This design was run with a modified .lib file in place of the original IHP SG13G2 PDK's. Gate delays, capacitances and power were changed (see the excerpt below), so these are not the results of the original IHP SG13G2. The PDK's .lef, .gds and wire RC files are unchanged.

--- src/rtl/maze_link_rx_pkg.sv ---
// Shared constants and types for the maze tile serial receiver.
package maze_link_pkg;

  localparam int unsigned FRAME_BITS = 16;
  localparam int unsigned CNT_W      = 5;
  localparam logic [CNT_W-1:0] CNT_FULL = 5'd16;
  localparam logic [CNT_W-1:0] CNT_OVF  = 5'd17;

  localparam int unsigned MARKER_BIT = 15;
  localparam int unsigned ROW_MSB    = 14;
  localparam int unsigned ROW_LSB    = 12;
  localparam int unsigned COL_MSB    = 11;
  localparam int unsigned COL_LSB    = 9;
  localparam int unsigned PARITY_BIT = 8;
  localparam int unsigned TILE_MSB   = 7;
  localparam int unsigned TILE_LSB   = 0;

  localparam logic [2:0] CLEAR_CODE = 3'd7;

  // Tile byte layout as interpreted by the VGA colour logic.
  localparam int unsigned WALL_MSB     = 7;
  localparam int unsigned WALL_LSB     = 4;
  localparam int unsigned TREASURE_BIT = 3;
  localparam int unsigned TCOLOUR_MSB  = 2;
  localparam int unsigned TCOLOUR_LSB  = 1;
  localparam int unsigned ROBOT_BIT    = 0;

  typedef enum logic [1:0] {
    IDLE = 2'd0,
    RECV = 2'd1,
    EVAL = 2'd2
  } state_e;

endpackage

--- src/rtl/maze_link_rx_if.sv ---
// Serial link pins plus the tile read port and status outputs.
interface maze_link_rx_if #(
  parameter int unsigned ERR_W = 8
);
  logic             SCLK;
  logic             SDATA;
  logic             SFRAME;
  logic [2:0]       RD_ROW;
  logic [2:0]       RD_COL;
  logic [7:0]       RD_DATA;
  logic             FRAME_OK;
  logic             FRAME_ERR;
  logic [ERR_W-1:0] ERR_COUNT;

  modport master (
    output SCLK, SDATA, SFRAME, RD_ROW, RD_COL,
    input  RD_DATA, FRAME_OK, FRAME_ERR, ERR_COUNT
  );

  modport slave (
    input  SCLK, SDATA, SFRAME, RD_ROW, RD_COL,
    output RD_DATA, FRAME_OK, FRAME_ERR, ERR_COUNT
  );
endinterface

--- src/rtl/maze_link_rx_sync_edge.sv ---
// Two-flop synchronizer with a registered previous value for edge detection.
module sync_edge (
  input  logic clk,
  input  logic rst_n,
  input  logic async_i,
  output logic level_o,
  output logic rise_o,
  output logic fall_o
);
  logic s1_q, s1_d;
  logic s2_q, s2_d;
  logic prev_q, prev_d;

  always_comb begin
    s1_d   = async_i;
    s2_d   = s1_q;
    prev_d = s2_q;
  end

  always_ff @(posedge clk or negedge rst_n) begin
    if (!rst_n) begin
      s1_q   <= 1'b0;
      s2_q   <= 1'b0;
      prev_q <= 1'b0;
    end else begin
      s1_q   <= s1_d;
      s2_q   <= s2_d;
      prev_q <= prev_d;
    end
  end

  assign level_o = s2_q;
  assign rise_o  = s2_q & ~prev_q;
  assign fall_o  = ~s2_q & prev_q;
endmodule

--- src/rtl/maze_link_rx.sv ---
// Receives 16-bit tile update frames over SCLK/SDATA/SFRAME into a ROWSxCOLS tile file.
module maze_link_rx
  import maze_link_pkg::*;
#(
  parameter int unsigned ROWS  = 4,
  parameter int unsigned COLS  = 5,
  parameter int unsigned ERR_W = 8
) (
  input  logic CLOCK,
  input  logic RESET_N,
  maze_link_rx_if.slave link
);
  logic sclk_level_unused, sclk_rise, sclk_fall_unused;
  logic sframe_level_unused, sframe_rise, sframe_fall;
  logic sdata, sdata_rise_unused, sdata_fall_unused;

  sync_edge u_sync_sclk (
    .clk(CLOCK), .rst_n(RESET_N), .async_i(link.SCLK),
    .level_o(sclk_level_unused), .rise_o(sclk_rise), .fall_o(sclk_fall_unused)
  );

  sync_edge u_sync_sframe (
    .clk(CLOCK), .rst_n(RESET_N), .async_i(link.SFRAME),
    .level_o(sframe_level_unused), .rise_o(sframe_rise), .fall_o(sframe_fall)
  );

  sync_edge u_sync_sdata (
    .clk(CLOCK), .rst_n(RESET_N), .async_i(link.SDATA),
    .level_o(sdata), .rise_o(sdata_rise_unused), .fall_o(sdata_fall_unused)
  );

  state_e                  state_q, state_d;
  logic [FRAME_BITS-1:0]   shift_q, shift_d;
  logic [CNT_W-1:0]        cnt_q, cnt_d;
  logic                    ok_q, ok_d;
  logic                    err_q, err_d;
  logic [ERR_W-1:0]        err_cnt_q, err_cnt_d;
  logic [7:0]              grid_q [ROWS][COLS];
  logic [7:0]              grid_d [ROWS][COLS];

  logic [2:0] f_row, f_col;
  logic [7:0] f_tile;
  logic       f_clear, f_in_range, f_accept;

  assign f_row      = shift_q[ROW_MSB:ROW_LSB];
  assign f_col      = shift_q[COL_MSB:COL_LSB];
  assign f_tile     = shift_q[TILE_MSB:TILE_LSB];
  assign f_clear    = (f_row == CLEAR_CODE) && (f_col == CLEAR_CODE);
  assign f_in_range = (32'(f_row) < ROWS) && (32'(f_col) < COLS);
  assign f_accept   = (cnt_q == CNT_FULL) && shift_q[MARKER_BIT]
                      && !(^shift_q) && (f_in_range || f_clear);

  always_comb begin
    state_d   = state_q;
    shift_d   = shift_q;
    cnt_d     = cnt_q;
    ok_d      = 1'b0;
    err_d     = 1'b0;
    err_cnt_d = err_cnt_q;
    grid_d    = grid_q;

    unique case (state_q)
      IDLE, RECV: begin
        // A frame start takes a coincident SCLK rise as its first bit; a fall
        // ends the frame and discards any coincident SCLK rise.
        if (state_q == RECV && sframe_fall) begin
          state_d = EVAL;
        end else if (sframe_rise) begin
          state_d = RECV;
          shift_d = '0;
          cnt_d   = '0;
          if (sclk_rise) begin
            shift_d = {{(FRAME_BITS-1){1'b0}}, sdata};
            cnt_d   = 5'd1;
          end
        end else if (state_q == RECV && sclk_rise) begin
          shift_d = {shift_q[FRAME_BITS-2:0], sdata};
          cnt_d   = (cnt_q == CNT_OVF) ? CNT_OVF : cnt_q + 5'd1;
        end
      end
      EVAL: begin
        state_d = IDLE;
        if (f_accept) begin
          ok_d = 1'b1;
          for (int unsigned r = 0; r < ROWS; r++) begin
            for (int unsigned c = 0; c < COLS; c++) begin
              if (f_clear) begin
                grid_d[r][c] = '0;
              end else if (f_row == r[2:0] && f_col == c[2:0]) begin
                grid_d[r][c] = f_tile;
              end
            end
          end
        end else begin
          err_d = 1'b1;
          if (err_cnt_q != '1) err_cnt_d = err_cnt_q + 1'b1;
        end
      end
      default: state_d = IDLE;
    endcase
  end

  always_ff @(posedge CLOCK or negedge RESET_N) begin
    if (!RESET_N) begin
      state_q   <= IDLE;
      shift_q   <= '0;
      cnt_q     <= '0;
      ok_q      <= 1'b0;
      err_q     <= 1'b0;
      err_cnt_q <= '0;
      for (int unsigned r = 0; r < ROWS; r++) begin
        for (int unsigned c = 0; c < COLS; c++) begin
          grid_q[r][c] <= '0;
        end
      end
    end else begin
      state_q   <= state_d;
      shift_q   <= shift_d;
      cnt_q     <= cnt_d;
      ok_q      <= ok_d;
      err_q     <= err_d;
      err_cnt_q <= err_cnt_d;
      grid_q    <= grid_d;
    end
  end

  always_comb begin
    link.RD_DATA = '0;
    for (int unsigned r = 0; r < ROWS; r++) begin
      for (int unsigned c = 0; c < COLS; c++) begin
        if (link.RD_ROW == r[2:0] && link.RD_COL == c[2:0]) begin
          link.RD_DATA = grid_q[r][c];
        end
      end
    end
  end

  assign link.FRAME_OK  = ok_q;
  assign link.FRAME_ERR = err_q;
  assign link.ERR_COUNT = err_cnt_q;
endmodule

--- src/flat_wrapper.sv ---
// flat-port wrapper written by rule: the top's interface ports become plain ports
module maze_link_rx_flat import maze_link_pkg::*;
#(
  parameter int unsigned ROWS  = 4,
  parameter int unsigned COLS  = 5,
  parameter int unsigned ERR_W = 8
)
  (CLOCK, RESET_N, link_SCLK, link_SDATA, link_SFRAME, link_RD_ROW, link_RD_COL, link_RD_DATA, link_FRAME_OK, link_FRAME_ERR, link_ERR_COUNT);
  maze_link_rx_if #(.ERR_W(ERR_W)) link_i ();
  input  logic CLOCK;
  input  logic RESET_N;
  input wire logic [$bits(link_i.SCLK)-1:0] link_SCLK;
  input wire logic [$bits(link_i.SDATA)-1:0] link_SDATA;
  input wire logic [$bits(link_i.SFRAME)-1:0] link_SFRAME;
  input wire logic [$bits(link_i.RD_ROW)-1:0] link_RD_ROW;
  input wire logic [$bits(link_i.RD_COL)-1:0] link_RD_COL;
  output wire logic [$bits(link_i.RD_DATA)-1:0] link_RD_DATA;
  output wire logic [$bits(link_i.FRAME_OK)-1:0] link_FRAME_OK;
  output wire logic [$bits(link_i.FRAME_ERR)-1:0] link_FRAME_ERR;
  output wire logic [$bits(link_i.ERR_COUNT)-1:0] link_ERR_COUNT;
  assign link_i.SCLK = link_SCLK;
  assign link_i.SDATA = link_SDATA;
  assign link_i.SFRAME = link_SFRAME;
  assign link_i.RD_ROW = link_RD_ROW;
  assign link_i.RD_COL = link_RD_COL;
  assign link_RD_DATA = link_i.RD_DATA;
  assign link_FRAME_OK = link_i.FRAME_OK;
  assign link_FRAME_ERR = link_i.FRAME_ERR;
  assign link_ERR_COUNT = link_i.ERR_COUNT;
  maze_link_rx #(.ROWS(ROWS), .COLS(COLS), .ERR_W(ERR_W)) u_core (.CLOCK(CLOCK), .RESET_N(RESET_N), .link(link_i));
endmodule
--- config.mk ---
export PLATFORM = ihp-sg13g2
export DESIGN_NAME = maze_link_rx_flat
export DESIGN_NICKNAME = d
export VERILOG_FILES = /design/src/rtl/maze_link_rx_pkg.sv /design/src/rtl/maze_link_rx_if.sv /design/src/rtl/maze_link_rx_sync_edge.sv /design/src/rtl/maze_link_rx.sv /design/src/flat_wrapper.sv
export SDC_FILE = /design/constraint.sdc
export NUM_CORES = 1
export LEC_CHECK = 0
export BUFFER_PORTS_ARGS = -buffer_cell sg13g2_buf_2
export CORE_MARGIN = 20
export CORE_UTILIZATION = 29
export CTS_BUF_LIST = sg13g2_buf_4 sg13g2_buf_8 sg13g2_buf_16
export DETAILED_ROUTE_END_ITERATION = 10
export LIB_FILES = /design/modified/sg13g2_stdcell_typ_1p20V_25C.lib
export PLACE_DENSITY_LB_ADDON = 0.2
export SLEW_MARGIN = 10
export SYNTH_ARGS = -nofsm -noshare
export SYNTH_HDL_FRONTEND = slang
export SYNTH_SLANG_ARGS = --single-unit
export TNS_END_PERCENT = 10
--- constraint.sdc ---
create_clock -name CLOCK -period 3.1 [get_ports CLOCK]
set_input_delay 0.155 -clock CLOCK [delete_from_list [all_inputs] [get_ports CLOCK]]
set_output_delay 0.155 -clock CLOCK [all_outputs]
set_load 0.05 [all_outputs]
--- ihp-sg13g2_excerpts/config.mk ---
# Excerpt of ihp-sg13g2/config.mk
# A value set with ?= is a default, which the design's own settings replace.
export DONT_USE_CELLS += \
sg13g2_lgcp_1 \
sg13g2_sighold \
sg13g2_slgcp_1 \
sg13g2_dfrbp_2
export MIN_ROUTING_LAYER    ?= Metal2
export MAX_ROUTING_LAYER    ?= Metal5
--- ihp-sg13g2_excerpts/tech.lef ---
# Excerpt of ihp-sg13g2/lef/sg13g2_tech.lef
LAYER Metal2
  TYPE ROUTING ;
  DIRECTION VERTICAL ;
  PITCH 0.48 ;
  WIDTH 0.20 ;
END Metal2
LAYER Metal3
  TYPE ROUTING ;
  DIRECTION HORIZONTAL ;
  PITCH 0.42 ;
  WIDTH 0.20 ;
END Metal3
LAYER Metal4
  TYPE ROUTING ;
  DIRECTION VERTICAL ;
  PITCH 0.48 ;
  WIDTH 0.20 ;
END Metal4
LAYER Metal5
  TYPE ROUTING ;
  DIRECTION HORIZONTAL ;
  PITCH 0.42 ;
  WIDTH 0.20 ;
END Metal5
# Excerpt of ihp-sg13g2/lef/sg13g2_stdcell.lef
SITE CoreSite
  CLASS CORE ;
  SIZE 0.48 BY 3.78 ;
END CoreSite
--- ihp-sg13g2_excerpts/setRC.tcl ---
# Excerpt of ihp-sg13g2/setRC.tcl
# kohm/um and pF/um, for estimates until the routed wires are extracted.
set_layer_rc -layer Metal2 -resistance 2.53519E-03 -capacitance 1.69121E-04
set_layer_rc -layer Metal3 -resistance 1.54329E-03 -capacitance 1.82832E-04
set_layer_rc -layer Metal4 -resistance 6.31424E-04 -capacitance 1.66454E-04
set_layer_rc -layer Metal5 -resistance 6.84051E-04 -capacitance 8.57431E-05
set_wire_rc -signal -resistance 2.07259E-03 -capacitance 1.73072E-04
set_wire_rc -clock -resistance 2.48603E-03 -capacitance 1.44812E-04
--- ihp-sg13g2_excerpts/modified/cells.lib ---
/* modified .lib: these are not the original PDK's values */
/* Excerpt of the modified library that the flow read. Cells: for some kinds of gate, the type with
   the most total area after synthesis. It also covers part of the worst setup path after layout.
   Some of that path's arcs have their delay table, with only the index points near the path's slews
   and loads. Of an arc's conditions, only those that set its delay on the path are kept. Further
   tables are examples, with their first few index points only. Other cells, attributes and tables
   are omitted. */
/* /design/modified/sg13g2_stdcell_typ_1p20V_25C.lib (modified) */
library (sg13g2_stdcell_typ_1p20V_25C) {
  delay_model : table_lookup;
  capacitive_load_unit (1,pf);
  leakage_power_unit : "1pW";
  time_unit : "1ns";
  voltage_unit : "1V";
  nom_voltage : 1.2;
  power_lut_template (POWER_7x7ds1) {
    variable_1 : input_transition_time;
    variable_2 : total_output_net_capacitance;
  }
  lu_table_template (TIMING_DELAY_7x7ds1) {
    variable_1 : input_net_transition;
    variable_2 : total_output_net_capacitance;
  }
  power_lut_template (passive_POWER_7x1ds1) {
    variable_1 : input_transition_time;
  }
  cell (sg13g2_a22oi_1) {
    area : 10.8486;
    cell_leakage_power : 120.813;
    pin (Y) {
      direction : "output";
      function : "!((A1*A2)+(B1*B2))";
      timing () {
        related_pin : "A1";
        timing_sense : negative_unate;
        timing_type : combinational;
        cell_rise (TIMING_DELAY_7x7ds1) {
          index_1 ("0.0186, 0.0966, 0.174");
          index_2 ("0.001, 0.0234");
          values ( \
            "0.0443417, 0.152151", \
            "0.067263, 0.179462", \
            "0.0808934, 0.202195" \
          );
        }
      }
      internal_power () {
        related_pin : "B2";
        rise_power (POWER_7x7ds1) {
          index_1 ("0.0186, 0.0966, 0.174");
          index_2 ("0.001, 0.0234");
          values ( \
            "0.00385925, 0.00422367", \
            "0.00346432, 0.00388644", \
            "0.00354248, 0.0038575" \
          );
        }
      }
    }
    pin (A1) {
      direction : "input";
      capacitance : 0.00328983;
      rise_capacitance : 0.0032654;
      fall_capacitance : 0.00331425;
    }
    pin (A2) {
      direction : "input";
      capacitance : 0.00328143;
      rise_capacitance : 0.00333588;
      fall_capacitance : 0.00322699;
    }
    pin (B1) {
      direction : "input";
      capacitance : 0.00322014;
      rise_capacitance : 0.00336555;
      fall_capacitance : 0.00307474;
    }
    pin (B2) {
      direction : "input";
      capacitance : 0.00319631;
      rise_capacitance : 0.00326352;
      fall_capacitance : 0.00312912;
    }
  }
  cell (sg13g2_and4_1) {
    area : 14.5152;
    cell_leakage_power : 98.7408;
    pin (X) {
      direction : "output";
      function : "(A*B*C*D)";
      timing () {
        related_pin : "A";
        timing_sense : positive_unate;
        timing_type : combinational;
        cell_rise (TIMING_DELAY_7x7ds1) {
          index_1 ("0.0186, 0.0966, 0.174");
          index_2 ("0.001, 0.0234");
          values ( \
            "0.166123, 0.287109", \
            "0.210036, 0.332023", \
            "0.2459, 0.369227" \
          );
        }
      }
    }
    pin (A) {
      direction : "input";
      capacitance : 0.00255935;
      rise_capacitance : 0.00254491;
      fall_capacitance : 0.00257379;
    }
    pin (B) {
      direction : "input";
      capacitance : 0.00269545;
      rise_capacitance : 0.00273268;
      fall_capacitance : 0.00265821;
    }
    pin (C) {
      direction : "input";
      capacitance : 0.00269049;
      rise_capacitance : 0.00273777;
      fall_capacitance : 0.0026432;
    }
    pin (D) {
      direction : "input";
      capacitance : 0.00269908;
      rise_capacitance : 0.00275656;
      fall_capacitance : 0.00264159;
    }
  }
  cell (sg13g2_buf_1) {
    area : 7.2576;
    cell_leakage_power : 76.1187;
    pin (X) {
      direction : "output";
      function : "A";
    }
    pin (A) {
      direction : "input";
      capacitance : 0.0024671;
      rise_capacitance : 0.00249908;
      fall_capacitance : 0.00243511;
    }
  }
  cell (sg13g2_buf_2) {
    area : 9.072;
    pin (X) {
      direction : "output";
      function : "A";
      timing () {
        related_pin : "A";
        timing_sense : positive_unate;
        timing_type : combinational;
        cell_fall (TIMING_DELAY_7x7ds1) {
          index_1 ("0.3294, 0.6408, 1.263");
          index_2 ("0.001, 0.0468, 0.078");
          values ( \
            "0.221413, 0.320773, 0.371278", \
            "0.286528, 0.398332, 0.450233", \
            "0.365165, 0.498136, 0.552114" \
          );
        }
      }
    }
    pin (A) {
      direction : "input";
      capacitance : 0.00285499;
      rise_capacitance : 0.00290267;
      fall_capacitance : 0.00280732;
    }
  }
  cell (sg13g2_dfrbpq_1) {
    area : 48.9888;
    cell_leakage_power : 316.52;
    pin (Q) {
      direction : "output";
      function : "IQ";
      timing () {
        related_pin : "CLK";
        timing_sense : non_unate;
        timing_type : rising_edge;
        cell_rise (TIMING_DELAY_7x7ds1) {
          index_1 ("0.0186, 0.0966");
          index_2 ("0.001, 0.0234, 0.039, 0.0648");
          values ( \
            "0.217274, 0.307963, 0.368172, 0.468071", \
            "0.269497, 0.360986, 0.421356, 0.520758" \
          );
        }
      }
    }
    pin (CLK) {
      direction : "input";
      capacitance : 0.00304665;
      rise_capacitance : 0.00326629;
      fall_capacitance : 0.0027904;
      internal_power () {
        rise_power (passive_POWER_7x1ds1) {
          index_1 ("0.0186, 0.0966");
          values ( \
            "0.0220936, 0.021321" \
          );
        }
      }
    }
    pin (D) {
      direction : "input";
      capacitance : 0.00156158;
      rise_capacitance : 0.00155048;
      fall_capacitance : 0.00157269;
    }
    pin (RESET_B) {
      direction : "input";
      capacitance : 0.00559533;
      rise_capacitance : 0.00560625;
      fall_capacitance : 0.00558622;
    }
    ff (IQ,IQN) {
      clear : "RESET_B'";
      clocked_on : "CLK";
      next_state : "D";
    }
  }
  cell (sg13g2_inv_1) {
    area : 5.4432;
    cell_leakage_power : 51.0326;
    pin (Y) {
      direction : "output";
      function : "!(A)";
      timing () {
        related_pin : "A";
        timing_sense : negative_unate;
        timing_type : combinational;
        cell_rise (TIMING_DELAY_7x7ds1) {
          index_1 ("0.0186, 0.0966, 0.174");
          index_2 ("0.001, 0.0234");
          values ( \
            "0.0199478, 0.08235", \
            "0.0386384, 0.123558", \
            "0.0479755, 0.156199" \
          );
        }
      }
    }
    pin (A) {
      direction : "input";
      capacitance : 0.00384238;
      rise_capacitance : 0.00391173;
      fall_capacitance : 0.00377305;
    }
  }
  cell (sg13g2_mux2_1) {
    area : 18.144;
    cell_leakage_power : 278.363;
    pin (X) {
      direction : "output";
      function : "(!S*A0)+(S*A1)";
      timing () {
        related_pin : "S";
        timing_sense : negative_unate;
        timing_type : combinational;
        when : "(A0 * !A1)";
        cell_fall (TIMING_DELAY_7x7ds1) {
          index_1 ("0.174, 0.3294");
          index_2 ("0.001, 0.0234");
          values ( \
            "0.200997, 0.269519", \
            "0.232733, 0.301354" \
          );
        }
      }
      internal_power () {
        related_pin : "S";
        rise_power (POWER_7x7ds1) {
          index_1 ("0.0186, 0.0966");
          index_2 ("0.001, 0.0234");
          values ( \
            "0.0151582, 0.0157938", \
            "0.0150057, 0.015609" \
          );
        }
      }
    }
    pin (A0) {
      direction : "input";
      capacitance : 0.00294738;
      rise_capacitance : 0.00299239;
      fall_capacitance : 0.00290236;
    }
    pin (A1) {
      direction : "input";
      capacitance : 0.00305769;
      rise_capacitance : 0.00310251;
      fall_capacitance : 0.00301286;
    }
    pin (S) {
      direction : "input";
      capacitance : 0.00535333;
      rise_capacitance : 0.00540239;
      fall_capacitance : 0.00530427;
    }
  }
  cell (sg13g2_nand2_1) {
    area : 7.2576;
    cell_leakage_power : 58.4968;
    pin (Y) {
      direction : "output";
      function : "!(A*B)";
      timing () {
        related_pin : "A";
        timing_sense : negative_unate;
        timing_type : combinational;
        cell_rise (TIMING_DELAY_7x7ds1) {
          index_1 ("0.0186, 0.0966");
          index_2 ("0.001, 0.0234");
          values ( \
            "0.0302149, 0.115524", \
            "0.0581284, 0.172252" \
          );
        }
      }
    }
    pin (A) {
      direction : "input";
      capacitance : 0.00383829;
      rise_capacitance : 0.00389376;
      fall_capacitance : 0.00378281;
    }
    pin (B) {
      direction : "input";
      capacitance : 0.0039609;
      rise_capacitance : 0.00411772;
      fall_capacitance : 0.00380407;
    }
  }
  cell (sg13g2_nor3_1) {
    area : 9.072;
    cell_leakage_power : 70.3622;
    pin (Y) {
      direction : "output";
      function : "!(A+B+C)";
    }
    pin (A) {
      direction : "input";
      capacitance : 0.00292065;
      rise_capacitance : 0.00288103;
      fall_capacitance : 0.00296027;
    }
    pin (B) {
      direction : "input";
      capacitance : 0.00293159;
      rise_capacitance : 0.00292227;
      fall_capacitance : 0.00294092;
    }
    pin (C) {
      direction : "input";
      capacitance : 0.0028118;
      rise_capacitance : 0.00288689;
      fall_capacitance : 0.0027367;
    }
  }
  cell (sg13g2_nor4_2) {
    area : 21.7728;
    pin (Y) {
      direction : "output";
      function : "!(A+B+C+D)";
      timing () {
        related_pin : "B";
        timing_sense : negative_unate;
        timing_type : combinational;
        cell_rise (TIMING_DELAY_7x7ds1) {
          index_1 ("0.0186, 0.0966, 0.174, 0.3294");
          index_2 ("0.001, 0.0468, 0.078");
          values ( \
            "0.143643, 0.514632, 0.763726", \
            "0.177892, 0.550676, 0.800268", \
            "0.200183, 0.579342, 0.829462", \
            "0.230897, 0.633699, 0.885165" \
          );
        }
      }
    }
    pin (A) {
      direction : "input";
      capacitance : 0.00558611;
      rise_capacitance : 0.00552158;
      fall_capacitance : 0.00565064;
    }
    pin (B) {
      direction : "input";
      capacitance : 0.00554565;
      rise_capacitance : 0.00552882;
      fall_capacitance : 0.00556246;
    }
    pin (C) {
      direction : "input";
      capacitance : 0.0055019;
      rise_capacitance : 0.00552915;
      fall_capacitance : 0.00547465;
    }
    pin (D) {
      direction : "input";
      capacitance : 0.00536795;
      rise_capacitance : 0.00554712;
      fall_capacitance : 0.00518878;
    }
  }
  cell (sg13g2_o21ai_1) {
    area : 9.072;
    cell_leakage_power : 106.378;
    pin (Y) {
      direction : "output";
      function : "!((A1+A2)*B1)";
      timing () {
        related_pin : "A1";
        timing_sense : negative_unate;
        timing_type : combinational;
        cell_rise (TIMING_DELAY_7x7ds1) {
          index_1 ("0.0186, 0.0966, 0.174");
          index_2 ("0.001, 0.0234, 0.039");
          values ( \
            "0.0701836, 0.234808, 0.347533", \
            "0.100116, 0.268834, 0.381856", \
            "0.119578, 0.297953, 0.411389" \
          );
        }
      }
    }
    pin (A1) {
      direction : "input";
      capacitance : 0.00374242;
      rise_capacitance : 0.00384524;
      fall_capacitance : 0.0036396;
    }
    pin (A2) {
      direction : "input";
      capacitance : 0.00370807;
      rise_capacitance : 0.00391557;
      fall_capacitance : 0.00350056;
    }
    pin (B1) {
      direction : "input";
      capacitance : 0.00356269;
      rise_capacitance : 0.00366258;
      fall_capacitance : 0.0034628;
    }
  }
  cell (sg13g2_or3_1) {
    area : 12.7008;
    cell_leakage_power : 69.4961;
    pin (X) {
      direction : "output";
      function : "(A+B+C)";
      timing () {
        related_pin : "A";
        timing_sense : positive_unate;
        timing_type : combinational;
        cell_rise (TIMING_DELAY_7x7ds1) {
          index_1 ("0.0186, 0.0966");
          index_2 ("0.001, 0.0234, 0.039");
          values ( \
            "0.0819866, 0.16789, 0.223402", \
            "0.133911, 0.220316, 0.275777" \
          );
        }
      }
    }
    pin (A) {
      direction : "input";
      capacitance : 0.0033725;
      rise_capacitance : 0.00338625;
      fall_capacitance : 0.00335876;
    }
    pin (B) {
      direction : "input";
      capacitance : 0.00328592;
      rise_capacitance : 0.00333369;
      fall_capacitance : 0.00323814;
    }
    pin (C) {
      direction : "input";
      capacitance : 0.003124;
      rise_capacitance : 0.00324921;
      fall_capacitance : 0.00299881;
    }
  }
  cell (sg13g2_xnor2_1) {
    area : 14.5152;
    cell_leakage_power : 116.86;
    pin (Y) {
      direction : "output";
      function : "!(A^B)";
      timing () {
        related_pin : "A";
        timing_sense : positive_unate;
        timing_type : combinational;
        when : "B";
        cell_rise (TIMING_DELAY_7x7ds1) {
          index_1 ("0.0966, 0.174, 0.3294");
          index_2 ("0.001, 0.0234, 0.039");
          values ( \
            "0.157943, 0.262767, 0.328844", \
            "0.19016, 0.296672, 0.363005", \
            "0.236723, 0.346601, 0.412967" \
          );
        }
      }
      timing () {
        related_pin : "B";
        timing_sense : non_unate;
        timing_type : combinational;
        cell_rise (TIMING_DELAY_7x7ds1) {
          index_1 ("0.0186, 0.0966, 0.174, 0.3294");
          index_2 ("0.001, 0.0234, 0.039");
          values ( \
            "0.0716528, 0.273919, 0.410754", \
            "0.114667, 0.328659, 0.465935", \
            "0.141644, 0.380755, 0.519504", \
            "0.178156, 0.471957, 0.623513" \
          );
        }
      }
    }
    pin (A) {
      direction : "input";
      capacitance : 0.00579044;
      rise_capacitance : 0.00582463;
      fall_capacitance : 0.00575626;
    }
    pin (B) {
      direction : "input";
      capacitance : 0.00524096;
      rise_capacitance : 0.0052629;
      fall_capacitance : 0.00521902;
    }
  }
  cell (sg13g2_xor2_1) {
    area : 14.5152;
    pin (X) {
      direction : "output";
      function : "(A^B)";
      timing () {
        related_pin : "B";
        timing_sense : non_unate;
        timing_type : combinational;
        cell_fall (TIMING_DELAY_7x7ds1) {
          index_1 ("0.0966, 0.174, 0.3294");
          index_2 ("0.0234, 0.039");
          values ( \
            "0.267718, 0.366021", \
            "0.324085, 0.427799", \
            "0.413019, 0.533822" \
          );
        }
      }
    }
    pin (A) {
      direction : "input";
      capacitance : 0.00591763;
      rise_capacitance : 0.00598806;
      fall_capacitance : 0.00584719;
    }
    pin (B) {
      direction : "input";
      capacitance : 0.00528968;
      rise_capacitance : 0.00537327;
      fall_capacitance : 0.00520608;
    }
  }
}
(results with the modified .lib)
## Word-level counts from Yosys, hierarchy flattened

Cells that the tools add are included.

| storage, ports and cells | value |
|---|---|
| flip-flop bits (word level) | 201 |
| latch bits | 0 |
| bits in writable memories | 0 |
| ROM bits | 0 |
| output and inout bits | 18 |
| memories kept | 0 |

| cells by class | value |
|---|---|
| $add $sub $neg | 2 |
| $mul | 0 |
| divide/modulo/power cells | 0 |
| magnitude comparators | 2 |
| equal/unequal tests | 22 |
| shift-type cells | 0 |
| mux-type cells | 74 |
| bitwise gates (word level) | 8 |
| reductions and logical operators | 99 |

Operators with widths:

| operator | count |
|---|---|
| $mux W8 | 60 |
| $reduce_and A3 Y1 | 22 |
| $logic_and A1 B1 Y1 | 47 |
| $reduce_bool A2 Y1 | 21 |
| $mux W16 | 2 |
| $eq A3 B2 Y1 const B | 8 |
| $reduce_xor A16 Y1 | 1 |
| $mux W5 | 3 |
| $eq A3 B1 Y1 const B | 4 |
| $eq A3 B3 Y1 const B | 4 |
| $logic_not A3 Y1 | 4 |
| $eq A5 B5 Y1 const B | 2 |
| $add A8 B1 Y8 const B | 1 |
| $ne A8 B8 Y1 const B | 1 |
| $lt A3 B3 Y1 const B | 2 |
| $mux W1 | 6 |
| $mux W2 | 3 |
| $add A5 B1 Y5 const B | 1 |
| $not A1 Y1 | 5 |
| $and A1 B1 Y1 | 3 |
| $ne A3 B1 Y1 const B | 1 |
| $eq A2 B1 Y1 const B | 1 |
| $eq A2 B2 Y1 const B | 1 |
| $logic_not A2 Y1 | 1 |
| other kinds (3) | 3 |

## Longest topological paths before layout

| logic depth | value |
|---|---|
| depth after elaboration | 22 |
| mapped depth | 10 |

## Hierarchy

A second synthesis with hierarchy kept.

| unflattened totals | value |
|---|---|
| cell total of the unflattened synthesis | 762 |
| area, all modules | 17115.2 um^2 |

By module, submodules not included:

| module | instances | cells each | area an instance (um^2) |
|---|---|---|---|
| maze_link_rx | 1 | 747 | 16619.9 |
| sync_edge | 3 | 5 | 165.1 |

## Least setup slack after synthesis

Ideal clock, no wire load.

| timing path | value |
|---|---|
| kind | register -> register |
| start point | register u_core.shift_q[13] |
| end point | register u_core.grid_q[128] in the netlist's numbering |
| data arrival time | 2.152 ns |
| data required time | 2.928 ns |
| path slack | 0.776 ns |
| stages on the path, launching flop included | 10 |
| buffers on the path | 3 |
| clock period less this slack | 2.324 ns |
| cells stage by stage | dfrbpq_1 -> buf_16 -> xnor2_1 -> xnor2_1 -> xnor2_1 -> xor2_1 -> buf_8 -> nor4_2 -> buf_8 -> mux2_1 |

| between the ends | value |
|---|---|
| word-level cells in the longest chain between the ends | 5 |
| elaborated cells between the ends (all ways) | 14 |
| those cells by class | order compare: 1; eq/ne: 1; mux: 1; reduce/logical: 11 |

Ends and longest elaborated chain:

| item | RTL line | RTL |
|---|---|---|
| start, declared | maze_link_rx.sv:33 | `logic [FRAME_BITS-1:0] shift_q, shift_d;` |
| start signal, assigned | maze_link_rx.sv:118 | `shift_q <= shift_d;` |
| $lt A3 B3 Y1 (tied with other cells) | maze_link_rx.sv:49 | `assign f_in_range = (32'(f_row) < ROWS) && (32'(f_col) < COLS);` |
| $logic_and A1 B1 Y1 (tied with other cells) | maze_link_rx.sv:49 |  |
| $logic_or A1 B1 Y1 / $logic_and A1 B1 Y1 (equally long branches) | maze_link_rx.sv:51 | `&& !(^shift_q) && (f_in_range \|\| f_clear);` |
| $logic_and A1 B1 Y1 | maze_link_rx.sv:51 |  |
| $reduce_and A3 Y1 (no source line) | -- |  |
| end signal, assigned | maze_link_rx.sv:123 | `grid_q <= grid_d;` |
| end, declared | maze_link_rx.sv:38 | `logic [7:0] grid_q [ROWS][COLS];` |

Parallel ways exist; a longest one is shown, timed or not.
A chain may end at the register's enable or synchronous reset.

## Final worst setup path

| timing path | value |
|---|---|
| start point | register u_core.shift_q[13] |
| end point | register u_core.grid_q[53] in the netlist's numbering |

The elaborated chain is that of the path after synthesis.

## Use of the excerpt's cells after synthesis

Cells by type:

| library cell | count | area (um^2) |
|---|---|---|
| dfrbpq_1 | 201 | 9846.7 |
| mux2_1 | 160 | 2903.0 |
| a22oi_1 | 81 | 878.7 |
| o21ai_1 | 52 | 471.7 |
| buf_1 | 43 | 312.1 |
| and4_1 | 18 | 261.3 |
| nand2_1 | 34 | 246.8 |
| nor3_1 | 24 | 217.7 |
| xnor2_1 | 14 | 203.2 |
| nor4_2 | 6 | 130.6 |
| buf_2 | 12 | 108.9 |
| inv_1 | 13 | 70.8 |
| xor2_1 | 3 | 43.5 |
| or3_1 | 3 | 38.1 |
| other types (17) | 147 | 1683.8 |
| all cells | 811 | 17417.0 |

## Worst setup path after layout, arc by arc

With extracted wires. A load is pins plus wire; the timer also models wire resistance, so a delay can differ from the table's value at that load.

| start of the path | value |
|---|---|
| kind | register -> register |
| launch clock arrival | 0.4830 ns |

Arcs:

| library cell | timing arc | edges | input wire delay (ns) | input slew (ns) | load capacitance (pF) | cell delay (ns) |
|---|---|---|---|---|---|---|
| dfrbpq_1 | CLK->Q | rise->rise | 0.0000 | 0.0452 | 0.0376 | 0.3804 |
| xnor2_1 | A->Y | rise->rise | 0.0006 | 0.2187 | 0.0065 | 0.2299 |
| xnor2_1 | A->Y | rise->rise | 0.0000 | 0.1570 | 0.0063 | 0.2083 |
| xnor2_1 | B->Y | rise->rise | 0.0001 | 0.1530 | 0.0122 | 0.2502 |
| xor2_1 | B->X | rise->fall | 0.0001 | 0.2143 | 0.0359 | 0.4334 |
| buf_2 | A->X | fall->fall | 0.0008 | 0.3649 | 0.0333 | 0.2997 |
| nor4_2 | B->Y | fall->rise | 0.0004 | 0.1031 | 0.0098 | 0.2516 |
| buf_2 | A->X | rise->rise | 0.0001 | 0.2035 | 0.0975 | 0.3822 |
| mux2_1 | S->X | rise->fall | 0.0032 | 0.2924 | 0.0041 | 0.2347 |

| at the end point | value |
|---|---|
| data arrival time | 3.1587 ns |
| data required time | 3.4078 ns |
| path slack | 0.2491 ns |

(results with the modified .lib)
==> run summary <==
The run finished with clean final reports. The mean instance size in the synthesized netlist is 21.5 um^2. Across the run, the number of max-cap violations was 0. In the finished design, the share of the clock period the worst path needs comes to 92.0%.

In this run the number of H-tree levels came out at 2. The horizontal die dimension was 285 um. The tools report the number of tap cells added at floorplan as 0. By area the synthesized netlist is led by sg13g2_dfrbpq_1 57%, sg13g2_mux2_1 17%, sg13g2_a22oi_1 5.0%. After synthesis, flip-flops and latches occupy 56.5% of the total area. The launch instance of the worst register-to-register path was u_core.shift_q[13]. The data arrival time of the critical path is 3160 ps, and the number of vias per cell is 7.21.

Setup repair after global routing left no endpoint under its margin. For the initial antenna violation count, the log shows 0. During I/O placement, the number of pins put on the boundary was 29. In this run the worst path has a maximum fanout of 8. The upper clock frequency limit was 351 MHz; the cell area after synthesis was 0.0174 mm^2. The repair_antennas step left the layout with diodes totalling 0.

Summed over all cells, the static leakage comes to 1500 nW. The logs give 3410 ps for the worst endpoint required time and 70.6% for the worst max-slew margin expressed relative to the limit. After synthesis the netlist holds a flip-flop and latch count of 201.

The leading register cell type out of synthesis is sg13g2_dfrbpq_1. Once detail routing completed, the nets flagged for antenna violations numbered 0. The core region is 0.0592 mm^2. Post-detailed-route wirelength per cell: 41.0 um.

The first global-routing pass estimated 56100 um of wire. Global routing used 6.20% of the available tracks. The worst setup path is captured at a flip-flop. The fraction of final layout cells with drive strength greater than 1 is 10.0%.

The number of placed instances, taps included, is 894. For this block, the routed nets add up to 38400 um of wire. The share of synthesized area in the top cell type comes to 56.5%. The gate count after technology mapping was 811; the power density relative to cell area was 588 mW/mm^2.

The commonest cells after synthesis are 201 x sg13g2_dfrbpq_1, 160 x sg13g2_mux2_1, 81 x sg13g2_a22oi_1, 52 x sg13g2_o21ai_1, 43 x sg13g2_buf_1. The total of warnings raised by yosys is 1. The clock arrives with 14.2 ps of skew. The clock transition at the registers of the reported paths is 50 ps, and the tightest hold margin is 270 ps. The starting density of the core is 29.4%, and the buffer levels on the longest clock path is 3. For the total number of vias, the log shows 6759. The largest total area in the synthesized netlist belongs to sg13g2_dfrbpq_1. For the count of endpoints failing setup in the final report, the log shows 0. Detailed placement finished with a half-perimeter wire length of 27300 um. Synthesis instantiated 31 different standard cells from the library.

VDD sags by at most 12100 uV. The worst hold path passes through 0 cells. TritonCTS built the clock tree.

The TritonCTS buffer count is 31, and the detailed router's first-iteration violation count is 437. The number of slew-limit violations in the final report was 0. The tools report the area of the die as 0.0813 mm^2. After detailed routing, the number of remaining DRC violations is 0. The worst hold path terminates at u_core.u_sync_sdata.level_o. The run gives 64 as the cell row count.

The number of global-route vias before repair came out at 7286. The count of final hold-check violations is 0. The number of max-fanout violations in the final report is 0, and the TritonCTS sink count is 201.

First-pass detailed-route iteration total: 4. The CTS root buffer is sg13g2_buf_8. The tools report the launch point of the worst hold path as u_core.u_sync_sdata.s1_q. The total negative slack for setup checks was 0 ps. The later pin in the worst-skew pair is clocked with a latency of 480 ps. In the final design database the tool counted 946 nets. The clock period could shrink to 2850 ps. Library cell with the highest instance count after synthesis: sg13g2_dfrbpq_1.

In this run the worst hold path is classified as flip-flop to flip-flop. The number of nets in the synthesized netlist is 822. The critical path is of the flip-flop to flip-flop type. Routability-driven placement finished with a final weighted congestion of 0.474.

The count of buffers added on input and output ports is 28. The worst setup path is launched from a flip-flop. Measured along the y axis, the die boundary spans 285 um.

The finished layout holds 937 standard cells, fillers aside. The setup check on the worst reg-to-reg path leaves a slack of 250 ps. The growth of design area from synthesis to finish is 10.9%. The total congestion overflow came out at 0. Entering global routing, the biggest net connects 9 pins. The endpoint identified for the worst register-to-register timing path is u_core.grid_q[53].

For the worst flop-to-flop path, the logic depth is 8. The transition time of the tightest slew-check pin was 737 ps.
-- area by class of cell --
cell class	instances	area, um^2
clock buffers	34	1430
clock inverters	1	5.44
repair buffers	168	1350
fillers	3771	39900
flip-flops and latches	201	9850
inverters	13	70.8
multi-input cells	520	6610
-- per-layer routing --
metal	routed length, um	track usage, %
Metal2	18000	13.4
Metal3	19800	11.5
Metal4	702	0.0586
Metal5	0	0
-- registers in the layout (all words and copies together), names as in the netlist --
register	flops
u_core.grid_q	160
u_core.shift_q	16
u_core.link.ERR_COUNT	8
u_core.cnt_q	5
u_core.state_q	2
u_core.link.FRAME_ERR	1
u_core.link.FRAME_OK	1
u_core.u_sync_sclk.level_o	1
u_core.u_sync_sclk.prev_q	1
u_core.u_sync_sclk.s1_q	1
u_core.u_sync_sdata.level_o	1
u_core.u_sync_sdata.s1_q	1
u_core.u_sync_sframe.level_o	1
u_core.u_sync_sframe.prev_q	1
u_core.u_sync_sframe.s1_q	1
-- per-stage QoR --
step | worst slack (ps) | power, W | area (um^2) | util, %
4_1_cts | 210 | 0.0113 | 19300 | 32.6
3_3_place_gp | 244 | 0.00797 | 17800 | 30.0
3_5_place_dp | 236 | 0.00797 | 17800 | 30.0
6_report | 249 | 0.0114 | 19300 | 32.6
2_1_floorplan | 776 | 0.00789 | 17400 | -
5_1_grt | 19.1 | 0.0115 | 19300 | 32.6
-- power by group --
group	switching, W	total, W	internal (W)
registers	0.0000657	0.00723	0.00716
logic	0.000420	0.000725	0.000305
clock network	0.000850	0.00340	0.00255
-- worst max path at each step --
stage,end,cells past startpoint,slack [ps],from
2_1_floorplan,u_core.grid_q[128],9,780,u_core.shift_q[13]
3_3_place_gp,u_core.grid_q[55],8,240,u_core.shift_q[12]
3_5_place_dp,u_core.grid_q[78],8,240,u_core.shift_q[2]
4_1_cts,u_core.grid_q[72],8,210,u_core.shift_q[2]
5_1_grt,u_core.grid_q[53],8,20,u_core.shift_q[13]
6_report,u_core.grid_q[53],8,250,u_core.shift_q[13]
-- cells by family after synthesis --
group / Yosys count / synth area share (%)
flops: 201 / 56.5
simple gates: 186 / 10.7
mux: 160 / 16.7
compound gates: 157 / 9.19
buf+inv: 90 / 5.51
xor+xnor: 17 / 1.42
-- layout by cell type, fill, tap and decap left out --
master and instances:
sg13g2_a21o_1 9, sg13g2_a21oi_1 15, sg13g2_a22oi_1 81, sg13g2_and2_1 11, sg13g2_and3_1 3, sg13g2_and4_1 18
sg13g2_buf_1 112, sg13g2_buf_16 29, sg13g2_buf_2 52, sg13g2_buf_4 1, sg13g2_buf_8 5, sg13g2_dfrbpq_1 201
sg13g2_dlygate4sd3_1 3, sg13g2_inv_1 14, sg13g2_mux2_1 160, sg13g2_nand2_1 34, sg13g2_nand2_2 1, sg13g2_nand2b_1 12
sg13g2_nand3_1 8, sg13g2_nand3b_1 1, sg13g2_nand4_1 21, sg13g2_nor2_1 20, sg13g2_nor2b_1 8, sg13g2_nor3_1 24
sg13g2_nor4_1 11, sg13g2_nor4_2 6, sg13g2_o21ai_1 52, sg13g2_or2_1 3, sg13g2_or3_1 3, sg13g2_or4_1 2
sg13g2_xnor2_1 14, sg13g2_xor2_1 3
-- what timing repair did --
action	in CTS	in global routing
hold endpoints to repair	3	0
endpoints found under the setup margin	0	16
hold buffers	3	0
gates resized for setup	0	1
setup buffers	0	5
-- worst max-delay path, cell delays in order (launching register included) --
cell	delay (ps)
sg13g2_dfrbpq_1	380
sg13g2_xnor2_1	230
sg13g2_xnor2_1	210
sg13g2_xnor2_1	250
sg13g2_xor2_1	430
sg13g2_buf_2	300
sg13g2_nor4_2	250
sg13g2_buf_2	380
sg13g2_mux2_1	230
(Power assumes the default switching activity.)
